`config.mk`:
```
export PLATFORM = asap7
export DESIGN_NAME = mult_int8b_acc_flat
export DESIGN_NICKNAME = d
export VERILOG_FILES = /design/src/rtl/mult_acc_pkg.sv /design/src/rtl/mult_int8b_acc_if.sv /design/src/rtl/acc_sat_add.sv /design/src/rtl/mult_int8b_acc.sv /design/src/flat_wrapper.sv
export SDC_FILE = /design/constraint.sdc
export NUM_CORES = 1
export LEC_CHECK = 0
export ABC_AREA = 1
export BUFFER_PORTS_ARGS = -buffer_cell BUFx2_ASAP7_75t_R
export CAP_MARGIN = 10
export CELL_PAD_IN_SITES_DETAIL_PLACEMENT = 1
export CELL_PAD_IN_SITES_GLOBAL_PLACEMENT = 2
export CORE_ASPECT_RATIO = 1.4
export CORE_MARGIN = 1
export CORE_UTILIZATION = 42
export CORNER = TC
export CTS_CLUSTER_DIAMETER = 25
export CTS_CLUSTER_SIZE = 16
export DETAILED_ROUTE_END_ITERATION = 12
export PLACE_DENSITY = 0.9
export SYNTH_ARGS = -nofsm -noshare
export SYNTH_HDL_FRONTEND = slang
export SYNTH_SLANG_ARGS = --single-unit
```
`constraint.sdc`:
```
# times in ps, capacitances in fF
create_clock -name clk -period 730 [get_ports clk]
set_input_delay 109.5 -clock clk [delete_from_list [all_inputs] [get_ports clk]]
set_output_delay 109.5 -clock clk [all_outputs]
set_load 1 [all_outputs]
```
`src/rtl/mult_acc_pkg.sv`:
```
// Shared types, defaults and the saturating-add helper for the product accumulator.
package mult_acc_pkg;

    localparam int DEF_IN_WIDTH  = 16;
    localparam int DEF_ACC_WIDTH = 24;

    // Wide enough that acc + sext(in) can never overflow before clamping.
    localparam int CALC_W = 64;

    // Clamp bounds for the default accumulator width.
    localparam logic signed [CALC_W-1:0] ACC_MAX = (64'sd1 <<< (DEF_ACC_WIDTH - 1)) - 64'sd1;
    localparam logic signed [CALC_W-1:0] ACC_MIN = -(64'sd1 <<< (DEF_ACC_WIDTH - 1));

    // ACCUM collects terms; HOLD means a result is presented (out_valid).
    typedef enum logic {
        ST_ACCUM = 1'b0,
        ST_HOLD  = 1'b1
    } state_e;

    typedef struct packed {
        logic                     clamp;
        logic signed [CALC_W-1:0] sum;
    } sat_res_t;

    // Adds two already sign-extended operands and, when saturate is set,
    // clamps to the signed range of an acc_w-bit register.
    function automatic sat_res_t sat_add(
        input logic signed [CALC_W-1:0] acc,
        input logic signed [CALC_W-1:0] sext_in,
        input int                       acc_w,
        input logic                     saturate
    );
        logic signed [CALC_W-1:0] hi;
        logic signed [CALC_W-1:0] lo;
        logic signed [CALC_W-1:0] s;
        sat_res_t                 r;
        hi      = (64'sd1 <<< (acc_w - 1)) - 64'sd1;
        lo      = -hi - 64'sd1;
        s       = acc + sext_in;
        r.clamp = 1'b0;
        r.sum   = s;
        if (saturate) begin
            if (s > hi) begin
                r.sum   = hi;
                r.clamp = 1'b1;
            end else if (s < lo) begin
                r.sum   = lo;
                r.clamp = 1'b1;
            end
        end
        return r;
    endfunction

endpackage

```
`src/rtl/mult_int8b_acc_if.sv`:
```
// Product input stream, result output stream and batch-abort for the accumulator.
interface mult_int8b_acc_if
    import mult_acc_pkg::*;
#(
    parameter int IN_WIDTH  = DEF_IN_WIDTH,
    parameter int ACC_WIDTH = DEF_ACC_WIDTH
) ();

    logic                        clr;
    logic                        in_valid;
    logic signed [IN_WIDTH-1:0]  in_data;
    logic                        in_ready;
    logic                        out_valid;
    logic signed [ACC_WIDTH-1:0] out_data;
    logic                        out_sat;
    logic                        out_ready;

    // Producer of products / consumer of results.
    modport master (
        output clr, in_valid, in_data, out_ready,
        input  in_ready, out_valid, out_data, out_sat
    );

    // The accumulator itself.
    modport slave (
        input  clr, in_valid, in_data, out_ready,
        output in_ready, out_valid, out_data, out_sat
    );

endinterface

```
`src/rtl/acc_sat_add.sv`:
```
// Combinational sign-extend, add and optional clamp of one product onto the running sum.
module acc_sat_add
    import mult_acc_pkg::*;
#(
    parameter int IN_WIDTH  = DEF_IN_WIDTH,
    parameter int ACC_WIDTH = DEF_ACC_WIDTH,
    parameter int SATURATE  = 1
) (
    input  logic signed [ACC_WIDTH-1:0] acc,
    input  logic signed [IN_WIDTH-1:0]  in_data,
    output logic signed [ACC_WIDTH-1:0] sum,
    output logic                        clamp
);

    sat_res_t res;

    // In wrap mode the low ACC_WIDTH bits of the wide sum are the modular result.
    always_comb begin
        res   = sat_add(CALC_W'(acc), CALC_W'(in_data), ACC_WIDTH, SATURATE != 0);
        sum   = res.sum[ACC_WIDTH-1:0];
        clamp = res.clamp;
    end

endmodule

```
`src/rtl/mult_int8b_acc.sv`:
```
// Accumulates NUM_TERMS signed products into one dot-product result with
// valid/ready on both sides, optional saturation and a per-batch sticky flag.
module mult_int8b_acc
    import mult_acc_pkg::*;
#(
    parameter int IN_WIDTH  = DEF_IN_WIDTH,
    parameter int ACC_WIDTH = DEF_ACC_WIDTH,
    parameter int NUM_TERMS = 8,
    parameter int SATURATE  = 1
) (
    input  logic             clk,
    input  logic             rst_n,
    mult_int8b_acc_if.slave  bus
);

    localparam int              CNT_W = $clog2(NUM_TERMS) + 1;
    localparam logic [CNT_W-1:0] LAST = CNT_W'(NUM_TERMS - 1);

    state_e                      state;
    logic signed [ACC_WIDTH-1:0] acc;
    logic signed [ACC_WIDTH-1:0] acc_n;
    logic [CNT_W-1:0]            cnt;
    logic                        sat;
    logic                        clamp_now;
    logic signed [ACC_WIDTH-1:0] out_data_q;
    logic                        out_sat_q;
    logic                        accept;
    logic                        final_term;

    acc_sat_add #(
        .IN_WIDTH  (IN_WIDTH),
        .ACC_WIDTH (ACC_WIDTH),
        .SATURATE  (SATURATE)
    ) u_add (
        .acc     (acc),
        .in_data (bus.in_data),
        .sum     (acc_n),
        .clamp   (clamp_now)
    );

    // A held result blocks input unless it is being drained this same cycle,
    // which lets a new result replace the old one without a bubble.
    assign bus.in_ready  = (state == ST_ACCUM || bus.out_ready) && !bus.clr;
    assign accept        = bus.in_valid && bus.in_ready;
    assign final_term    = accept && (cnt == LAST);
    assign bus.out_valid = (state == ST_HOLD);
    assign bus.out_data  = out_data_q;
    assign bus.out_sat   = out_sat_q;

    // Batch accumulation, result register and ACCUM/HOLD state.
    always_ff @(posedge clk or negedge rst_n) begin
        if (!rst_n) begin
            state      <= ST_ACCUM;
            acc        <= '0;
            cnt        <= '0;
            sat        <= 1'b0;
            out_data_q <= '0;
            out_sat_q  <= 1'b0;
        end else begin
            if (bus.clr) begin
                acc <= '0;
                cnt <= '0;
                sat <= 1'b0;
            end else if (final_term) begin
                acc        <= '0;
                cnt        <= '0;
                sat        <= 1'b0;
                out_data_q <= acc_n;
                out_sat_q  <= sat | clamp_now;
            end else if (accept) begin
                acc <= acc_n;
                cnt <= cnt + 1'b1;
                sat <= sat | clamp_now;
            end

            case (state)
                ST_ACCUM: if (final_term) state <= ST_HOLD;
                ST_HOLD:  if (bus.out_ready && !final_term) state <= ST_ACCUM;
                default:  state <= ST_ACCUM;
            endcase
        end
    end

endmodule

```
`src/flat_wrapper.sv`:
```
// flat-port wrapper written by rule: the top's interface ports become plain ports
module mult_int8b_acc_flat import mult_acc_pkg::*;
#(
    parameter int IN_WIDTH  = DEF_IN_WIDTH,
    parameter int ACC_WIDTH = DEF_ACC_WIDTH,
    parameter int NUM_TERMS = 8,
    parameter int SATURATE  = 1
)
  (clk, rst_n, bus_clr, bus_in_valid, bus_in_data, bus_out_ready, bus_in_ready, bus_out_valid, bus_out_data, bus_out_sat);
  mult_int8b_acc_if #(.IN_WIDTH(IN_WIDTH), .ACC_WIDTH(ACC_WIDTH)) bus_i ();
  input  logic clk;
  input  logic rst_n;
  input wire logic [$bits(bus_i.clr)-1:0] bus_clr;
  input wire logic [$bits(bus_i.in_valid)-1:0] bus_in_valid;
  input wire logic [$bits(bus_i.in_data)-1:0] bus_in_data;
  input wire logic [$bits(bus_i.out_ready)-1:0] bus_out_ready;
  output wire logic [$bits(bus_i.in_ready)-1:0] bus_in_ready;
  output wire logic [$bits(bus_i.out_valid)-1:0] bus_out_valid;
  output wire logic [$bits(bus_i.out_data)-1:0] bus_out_data;
  output wire logic [$bits(bus_i.out_sat)-1:0] bus_out_sat;
  assign bus_i.clr = bus_clr;
  assign bus_i.in_valid = bus_in_valid;
  assign bus_i.in_data = bus_in_data;
  assign bus_i.out_ready = bus_out_ready;
  assign bus_in_ready = bus_i.in_ready;
  assign bus_out_valid = bus_i.out_valid;
  assign bus_out_data = bus_i.out_data;
  assign bus_out_sat = bus_i.out_sat;
  mult_int8b_acc #(.IN_WIDTH(IN_WIDTH), .ACC_WIDTH(ACC_WIDTH), .NUM_TERMS(NUM_TERMS), .SATURATE(SATURATE)) u_core (.clk(clk), .rst_n(rst_n), .bus(bus_i));
endmodule
```
==> metrics, run 1 <==
CP endpoint=u_core.acc[1]; post-synthesis adder-cell area fraction=0.0108; DR WL M3=842 um; fin crit period=580 ps; CTS resizes=0; pwr/cell area=6680 nW/um2; initial core utilization=0.432; clock skew=5.14 ps; port buffer count=47; status=finished clean; Clock Latency Late Sink=61 ps; max-cap viol count=0; GPL Wtd Cong=0.577; Leak=49.0 nW; FMAX=1720 MHz; clock transition at the registers of the reported paths=32 ps; crit-path max cell delay=86 ps; Simple-Gate Fraction of Synth Area=0.193; drt pass-1 iters=4; Tcrit/Tclk final=0.795; crit path max fanout=15; Post-Syn Area=61.9 um2; Slowest cell on crit path=DFFASRHQNx1; syn avg cell area=0.125 um2; compound-cell area share of the yosys netlist=0.278; Die Span Y=16.4 um; fillers=1071; RSZ-0062 raised after global routing=false; Setup TNS Final=0 ps; internal reg-to-reg setup slack=150 ps; post-synthesis sequential area ratio=0.337; placement row count=52; Area Growth Syn to Fin=14.1%; GRT Residual Overflow=0; post-detail-place hpwl=1150 um; CP endpoint kind=flip-flop; H-Tree Depth=2; Hold-fix buffers, CTS=0; CTS max path bufs=2; vias after detailed routing=4448; # Post-CTS Setup Buffers=0; largest family of logic cells by synthesized area=compound AO/OA/AOI/OAI gates; Worst-Margin Slew=280 ps; vias in the first global route=4431; M4 wire len=80 um; die area=201 um2; Die X=12.3 um; hold crit path type=reg -> reg; flops & latches, synth=55; Crit path required time=773 ps; CTS Buf Count=5; clock tree sinks=55; Synth area leaders=DFFASRHQNx1 34%, AOI21x1 11%, NOR2x1 7.6%, OAI21x1 6.0%, INVx1 5.9%; worst r2r path cells=17; xor/xnor share of the synthesized area=0.0851; FF-to-FF Start=u_core.acc[9]; final core occ=0.493; fraction of layout cells with a size suffix above 1=0.236; top post-synthesis cells by count=84 x INVx1, 57 x AOI21x1, 55 x DFFASRHQNx1; CTS tree=done; Yosys top cell by area=DFFASRHQNx1; Final Hold Fails=0; post-synth top area share=0.337; DRT antenna net count=0; Post-route DRC=0; Nets=614; CP cell instances=XNOR2x1, INVx2, NOR2x2, INVx2, NOR2x1, INVx1, NOR2x1, AOI21x1, OAI21x1, INVx2, OA211x2, FAx1, AND2x2, INVx1, AO21x1, NOR2x1, AO32x1; Syn. warnings=1; Cell variety after synth=32; worst r2r dst=u_core.acc[1]; wirelength, routed=1430 um; Arrival @ worst endpoint=624 ps; peak supply drop=1.87 mV; Critical Path Start Type=flip-flop; # IOs=48; Worst Setup SP=u_core.acc[9]; max-slew violation count=0; largest net degree at the start of global routing=56; slew margin rel.=0.126; Synth Flop Type=DFFASRHQNx1; wl on M2=461 um; Initial DRC Count=92; setup violators final=0; Mapped Cells=494; ys async rst share=1.00; Wirelength per Cell=2.05 um; first-pass GRT wire length=2250 um; CTS root buf=BUFx4; core area=143 um2; most frequent cell after synthesis=INVx1; antenna diode instance count=0; critical path type=reg -> reg; Tot GR Track Use=0.0891; vias per cell=6.39
[flip-flops by register name (all words and copies together) (netlist names)]
register	cells
u_core.acc	24
u_core.bus.out_data	24
u_core.bus.out_sat	1
u_core.bus.out_valid	1
u_core.cnt	4
u_core.sat	1
[routing by layer]
metal | global-route usage | share of wire
M6 | 0 | 0
M4 | 0.0141 | 0.056
M3 | 0.222 | 0.59
M7 | 0 | 0
M2 | 0.167 | 0.32
M5 | 0.0209 | 0.028
[logic make-up (layout without fill, tap and decap cells)]
family / Yosys count / after routing
xor gates and xnor gates: 32 / 32
adders and majority gates: 4 / 4
AOI/OAI and AO/OA: 156 / 156
buffers and inverters: 114 / 158
other: 1 / 55
DFF: 55 / 55
and+or+nand+nor: 132 / 132
[final cells by class]
cell class | count | area [um2] | area share
Timing Repair Buffer | 49 | 3.60 | 0.0510
Inverter | 101 | 4.68 | 0.0663
Multi-Input combinational cell | 324 | 35.1 | 0.497
Tap cell | 104 | 3.03 | 0.0429
Tie cell | 55 | 2.41 | 0.0341
Sequential cell | 55 | 20.8 | 0.295
Clock buffer | 6 | 0.583 | 0.00826
Clock inverter | 2 | 0.394 | 0.00557
[where the power goes]
group          leakage, nW  internal, mW  switching [mW]
combinational         39.5         0.125           0.197
sequential            8.65        0.0864          0.0173
clock                0.884        0.0155          0.0303
[worst max-delay path: cells and delay by family, from the launching register on]
| kind | cells | cell delay [ps] |
|---|---|---|
| xor+xnor | 1 | 43 |
| buf+inv | 5 | 113 |
| fa+ha+maj | 1 | 58 |
| simple gates | 5 | 123 |
| flops | 1 | 86 |
| compound gates | 5 | 135 |
[how the worst min path moves through the flow]
stage	startpoint	to	cells after the start
final	u_core.sat	u_core.sat	1
after global routing	u_core.sat	u_core.sat	1
after CTS	u_core.sat	u_core.sat	1
after detailed placement	u_core.sat	u_core.sat	1
after global placement	u_core.sat	u_core.sat	1
after floorplan	u_core.sat	u_core.sat	1
[cells in the final DEF (no fill, tap or decap)]
master	n
AND2x2	22
AND3x1	9
AO21x1	36
AO21x2	2
AO32x1	9
AOI21x1	57
BUFx2	48
BUFx3	2
BUFx4	5
CKINVDCx5p33	1
DFFASRHQNx1	55
FAx1	2
INVx1	84
INVx2	16
INVx3	2
MAJx2	2
NAND2x1	28
NAND3x1	3
NOR2x1	54
NOR2x2	3
OA211x2	1
OA21x2	11
OAI21x1	32
OAI22x1	8
OR2x2	2
OR3x1	10
OR4x1	1
TIEHIx1	55
XNOR2x1	8
XNOR2x2	13
XOR2x1	1
XOR2x2	10
[per-stage QoR]
stage	hold WS (ps)	instance area (um2)	worst slack [ps]	cells	power (mW)
2_1_floorplan	54.4	64.2	199	548	0.383
3_3_place_gp	56.2	69.6	121	688	0.424
3_5_place_dp	57.2	69.6	111	688	0.427
4_1_cts	55.5	70.6	151	696	0.473
5_1_grt	57.0	70.6	123	696	0.491
6_report	54.8	70.6	150	696	0.472
Note: power is estimated with default switching activity, not from simulation.
==> run 2, diff against run 1 <==
--- a/config.mk
+++ b/config.mk
@@ -12,12 +12,12 @@
 export CELL_PAD_IN_SITES_GLOBAL_PLACEMENT = 2
 export CORE_ASPECT_RATIO = 1.4
 export CORE_MARGIN = 1
-export CORE_UTILIZATION = 42
+export CORE_UTILIZATION = 35
 export CORNER = TC
 export CTS_CLUSTER_DIAMETER = 25
 export CTS_CLUSTER_SIZE = 16
 export DETAILED_ROUTE_END_ITERATION = 12
-export PLACE_DENSITY = 0.9
+export PLACE_DENSITY = 0.81
 export SYNTH_ARGS = -nofsm -noshare
 export SYNTH_HDL_FRONTEND = slang
 export SYNTH_SLANG_ARGS = --single-unit
==> constraint.sdc (replaced) <==
# times in ps, capacitances in fF
create_clock -name clk -period 470 [get_ports clk]
set_input_delay 70.5 -clock clk [delete_from_list [all_inputs] [get_ports clk]]
set_output_delay 70.5 -clock clk [all_outputs]
set_load 1 [all_outputs]
==> metrics, run 2 (synthesis gave the netlist of run 1 again) <==
CTS root buf=BUFx4; vias in the first global route=4689 (+5.8%); clock skew=6.04 ps (+0.899 ps); GPL Wtd Cong=0.568 (-1.6%); Die Span Y=17.7 um (+8.4%); antenna diode instance count=0 (unchanged); Final Hold Fails=0 (unchanged); max-cap viol count=0 (unchanged); clock transition at the registers of the reported paths=32 ps (about the same); commonest non-fill, non-tap cells in the layout=80 x INVx1, 71 x BUFx3, 57 x AOI21x1; core area=172 um2 (+20%); CP endpoint kind=flip-flop; slew margin rel.=0.567 (+0.441); Worst-Margin Slew=139 ps (-141 ps); CTS tree=done; port buffer count=47 (unchanged); H-Tree Depth=2 (unchanged); Clock Latency Late Sink=62 ps (about the same); clock tree sinks=55 (unchanged); peak supply drop=3.61 mV (+93%); drt pass-1 iters=3 (-1); Arrival @ worst endpoint=510 ps (-114 ps); vias per cell=6.04 (-5.5%); GRT Residual Overflow=0 (unchanged); wirelength, routed=1480 um (+3.9%); CTS Buf Count=5 (unchanged); dpl ws=-14.6 ps (-125 ps); setup violators final=0 (unchanged); hold crit path type=in -> async; Wirelength per Cell=1.90 um (-7.4%); fin crit period=467 ps (-113 ps); Leak=59.8 nW (+22%); Area Growth Syn to Fin=26.3%; FMAX=2140 MHz (+24%); Setup TNS Final=0 ps (unchanged); Post-route DRC=0 (unchanged); placement row count=57 (+9.6%); Die X=13.2 um (+8.0%); fraction of layout cells with a size suffix above 1=0.333 (+0.0963); max-slew violation count=0 (unchanged); die area=235 um2 (+17%); RSZ-0062 raised after global routing=true; CTS max path bufs=2 (unchanged); largest net degree at the start of global routing=29 (-48%); Crit path required time=513 ps (-260 ps); Critical Path Start Type=flip-flop; Tcrit/Tclk final=0.994 (+0.199); Hold-fix buffers, CTS=0 (unchanged); post-detail-place hpwl=1220 um (+5.4%); critical path type=reg -> reg; DRT antenna net count=0 (unchanged); # IOs=48 (unchanged); crit path max fanout=7 (-8); Initial DRC Count=38 (-59%); initial core utilization=0.360 (-0.0721); first-pass GRT wire length=2350 um (+4.6%); status=finished clean; vias after detailed routing=4717 (+6.0%); leading cell type in the layout, fill and taps excluded=INVx1; pwr/cell area=10800 nW/um2 (+62%); Nets=689 (+12%); Tot GR Track Use=0.0773 (-0.0118); PnR worst setup slack=2.99 ps (-147 ps)
## run 2: cell count changes in the layout (fill, tap and decap cells not counted), moves of 2 or more
cell,previous run,this run
BUFx3,2,71
BUFx6f,0,6
INVx1,84,80
INVx2,16,19
NAND2x1,28,26
NAND2x2,0,2
## run 2: layout make-up
type | instances | area [um2]
clock buffers | 6 | 0.583
clock inverters | 2 | 0.394
fillers | 1211 | 93.9
inverters | 101 | 4.75
multi-input cells | 324 | 35.3
flip-flops and latches | 55 | 20.8
well taps | 114 | 3.32
tie cells | 55 | 2.41
repair buffers | 124 | 10.5
## run 2: critical path, cell delays in order (launching register included)
cell and delay [ps]:
DFFASRHQNx1 72, XNOR2x1 33, INVx2 14, NOR2x2 14
INVx2 10, NOR2x1 11, INVx1 13, NOR2x1 14
AOI21x1 19, OAI21x1 16, INVx2 10, OA211x2 29
FAx1 56, NOR2x1 36, BUFx3 29, BUFx6f 21
AOI21x1 14, AOI21x1 17, OAI21x1 15
## run 2: metal layers
metal	share of wire	vias up	routed length, um	track usage
M1	-	1846	-	-
M2	0.36	2680	529	0.158
M3	0.57	154	838	0.183
M4	0.054	37	80	0.0137
M5	0.022	0	33	0.0154
M6	0	0	0	0
M7	0	-	0	0
## run 2: worst paths after layout
kind	slack, ps	depth (start not counted)	to	startpoint
max in group asynchronous	336	2	u_core.sat	rst_n
min in group clk	37	3	u_core.bus.out_valid	bus_out_ready
hold reg to reg	56	1	u_core.sat	u_core.sat
setup / recovery	3	18	u_core.acc[22]	u_core.acc[9]
hold / removal	25	1	u_core.bus.out_data[10]	rst_n
setup reg to reg	3	18	u_core.acc[22]	u_core.acc[9]
## run 2: metrics by stage
| step | hold WS [ps] | area, um2 | instances | utilization | total power [mW] |
|---|---|---|---|---|---|
| after floorplan | 49.3 | 64.3 | 548 | - | 0.596 |
| after global placement | 56.7 | 75.7 | 761 | 0.440 | 0.744 |
| after detailed placement | 58.5 | 75.7 | 761 | 0.440 | 0.749 |
| after CTS | 26.4 | 76.7 | 770 | 0.446 | 0.824 |
| after global routing | 27.7 | 78.1 | 781 | 0.454 | 0.882 |
| final | 24.9 | 78.1 | 781 | 0.454 | 0.845 |
## run 2: where the power goes
part,internal [mW],switching (mW)
logic,0.285,0.331
clock network,0.0241,0.0480
registers,0.134,0.0225
## run 2: repair_timing
action / 4_1_cts / 5_1_grt
setup buffers: 1 / 10
pin swaps: 2 / 20
gates resized for setup: 1 / 12
cloned: 0 / 1
setup endpoints to repair: 3 / 48
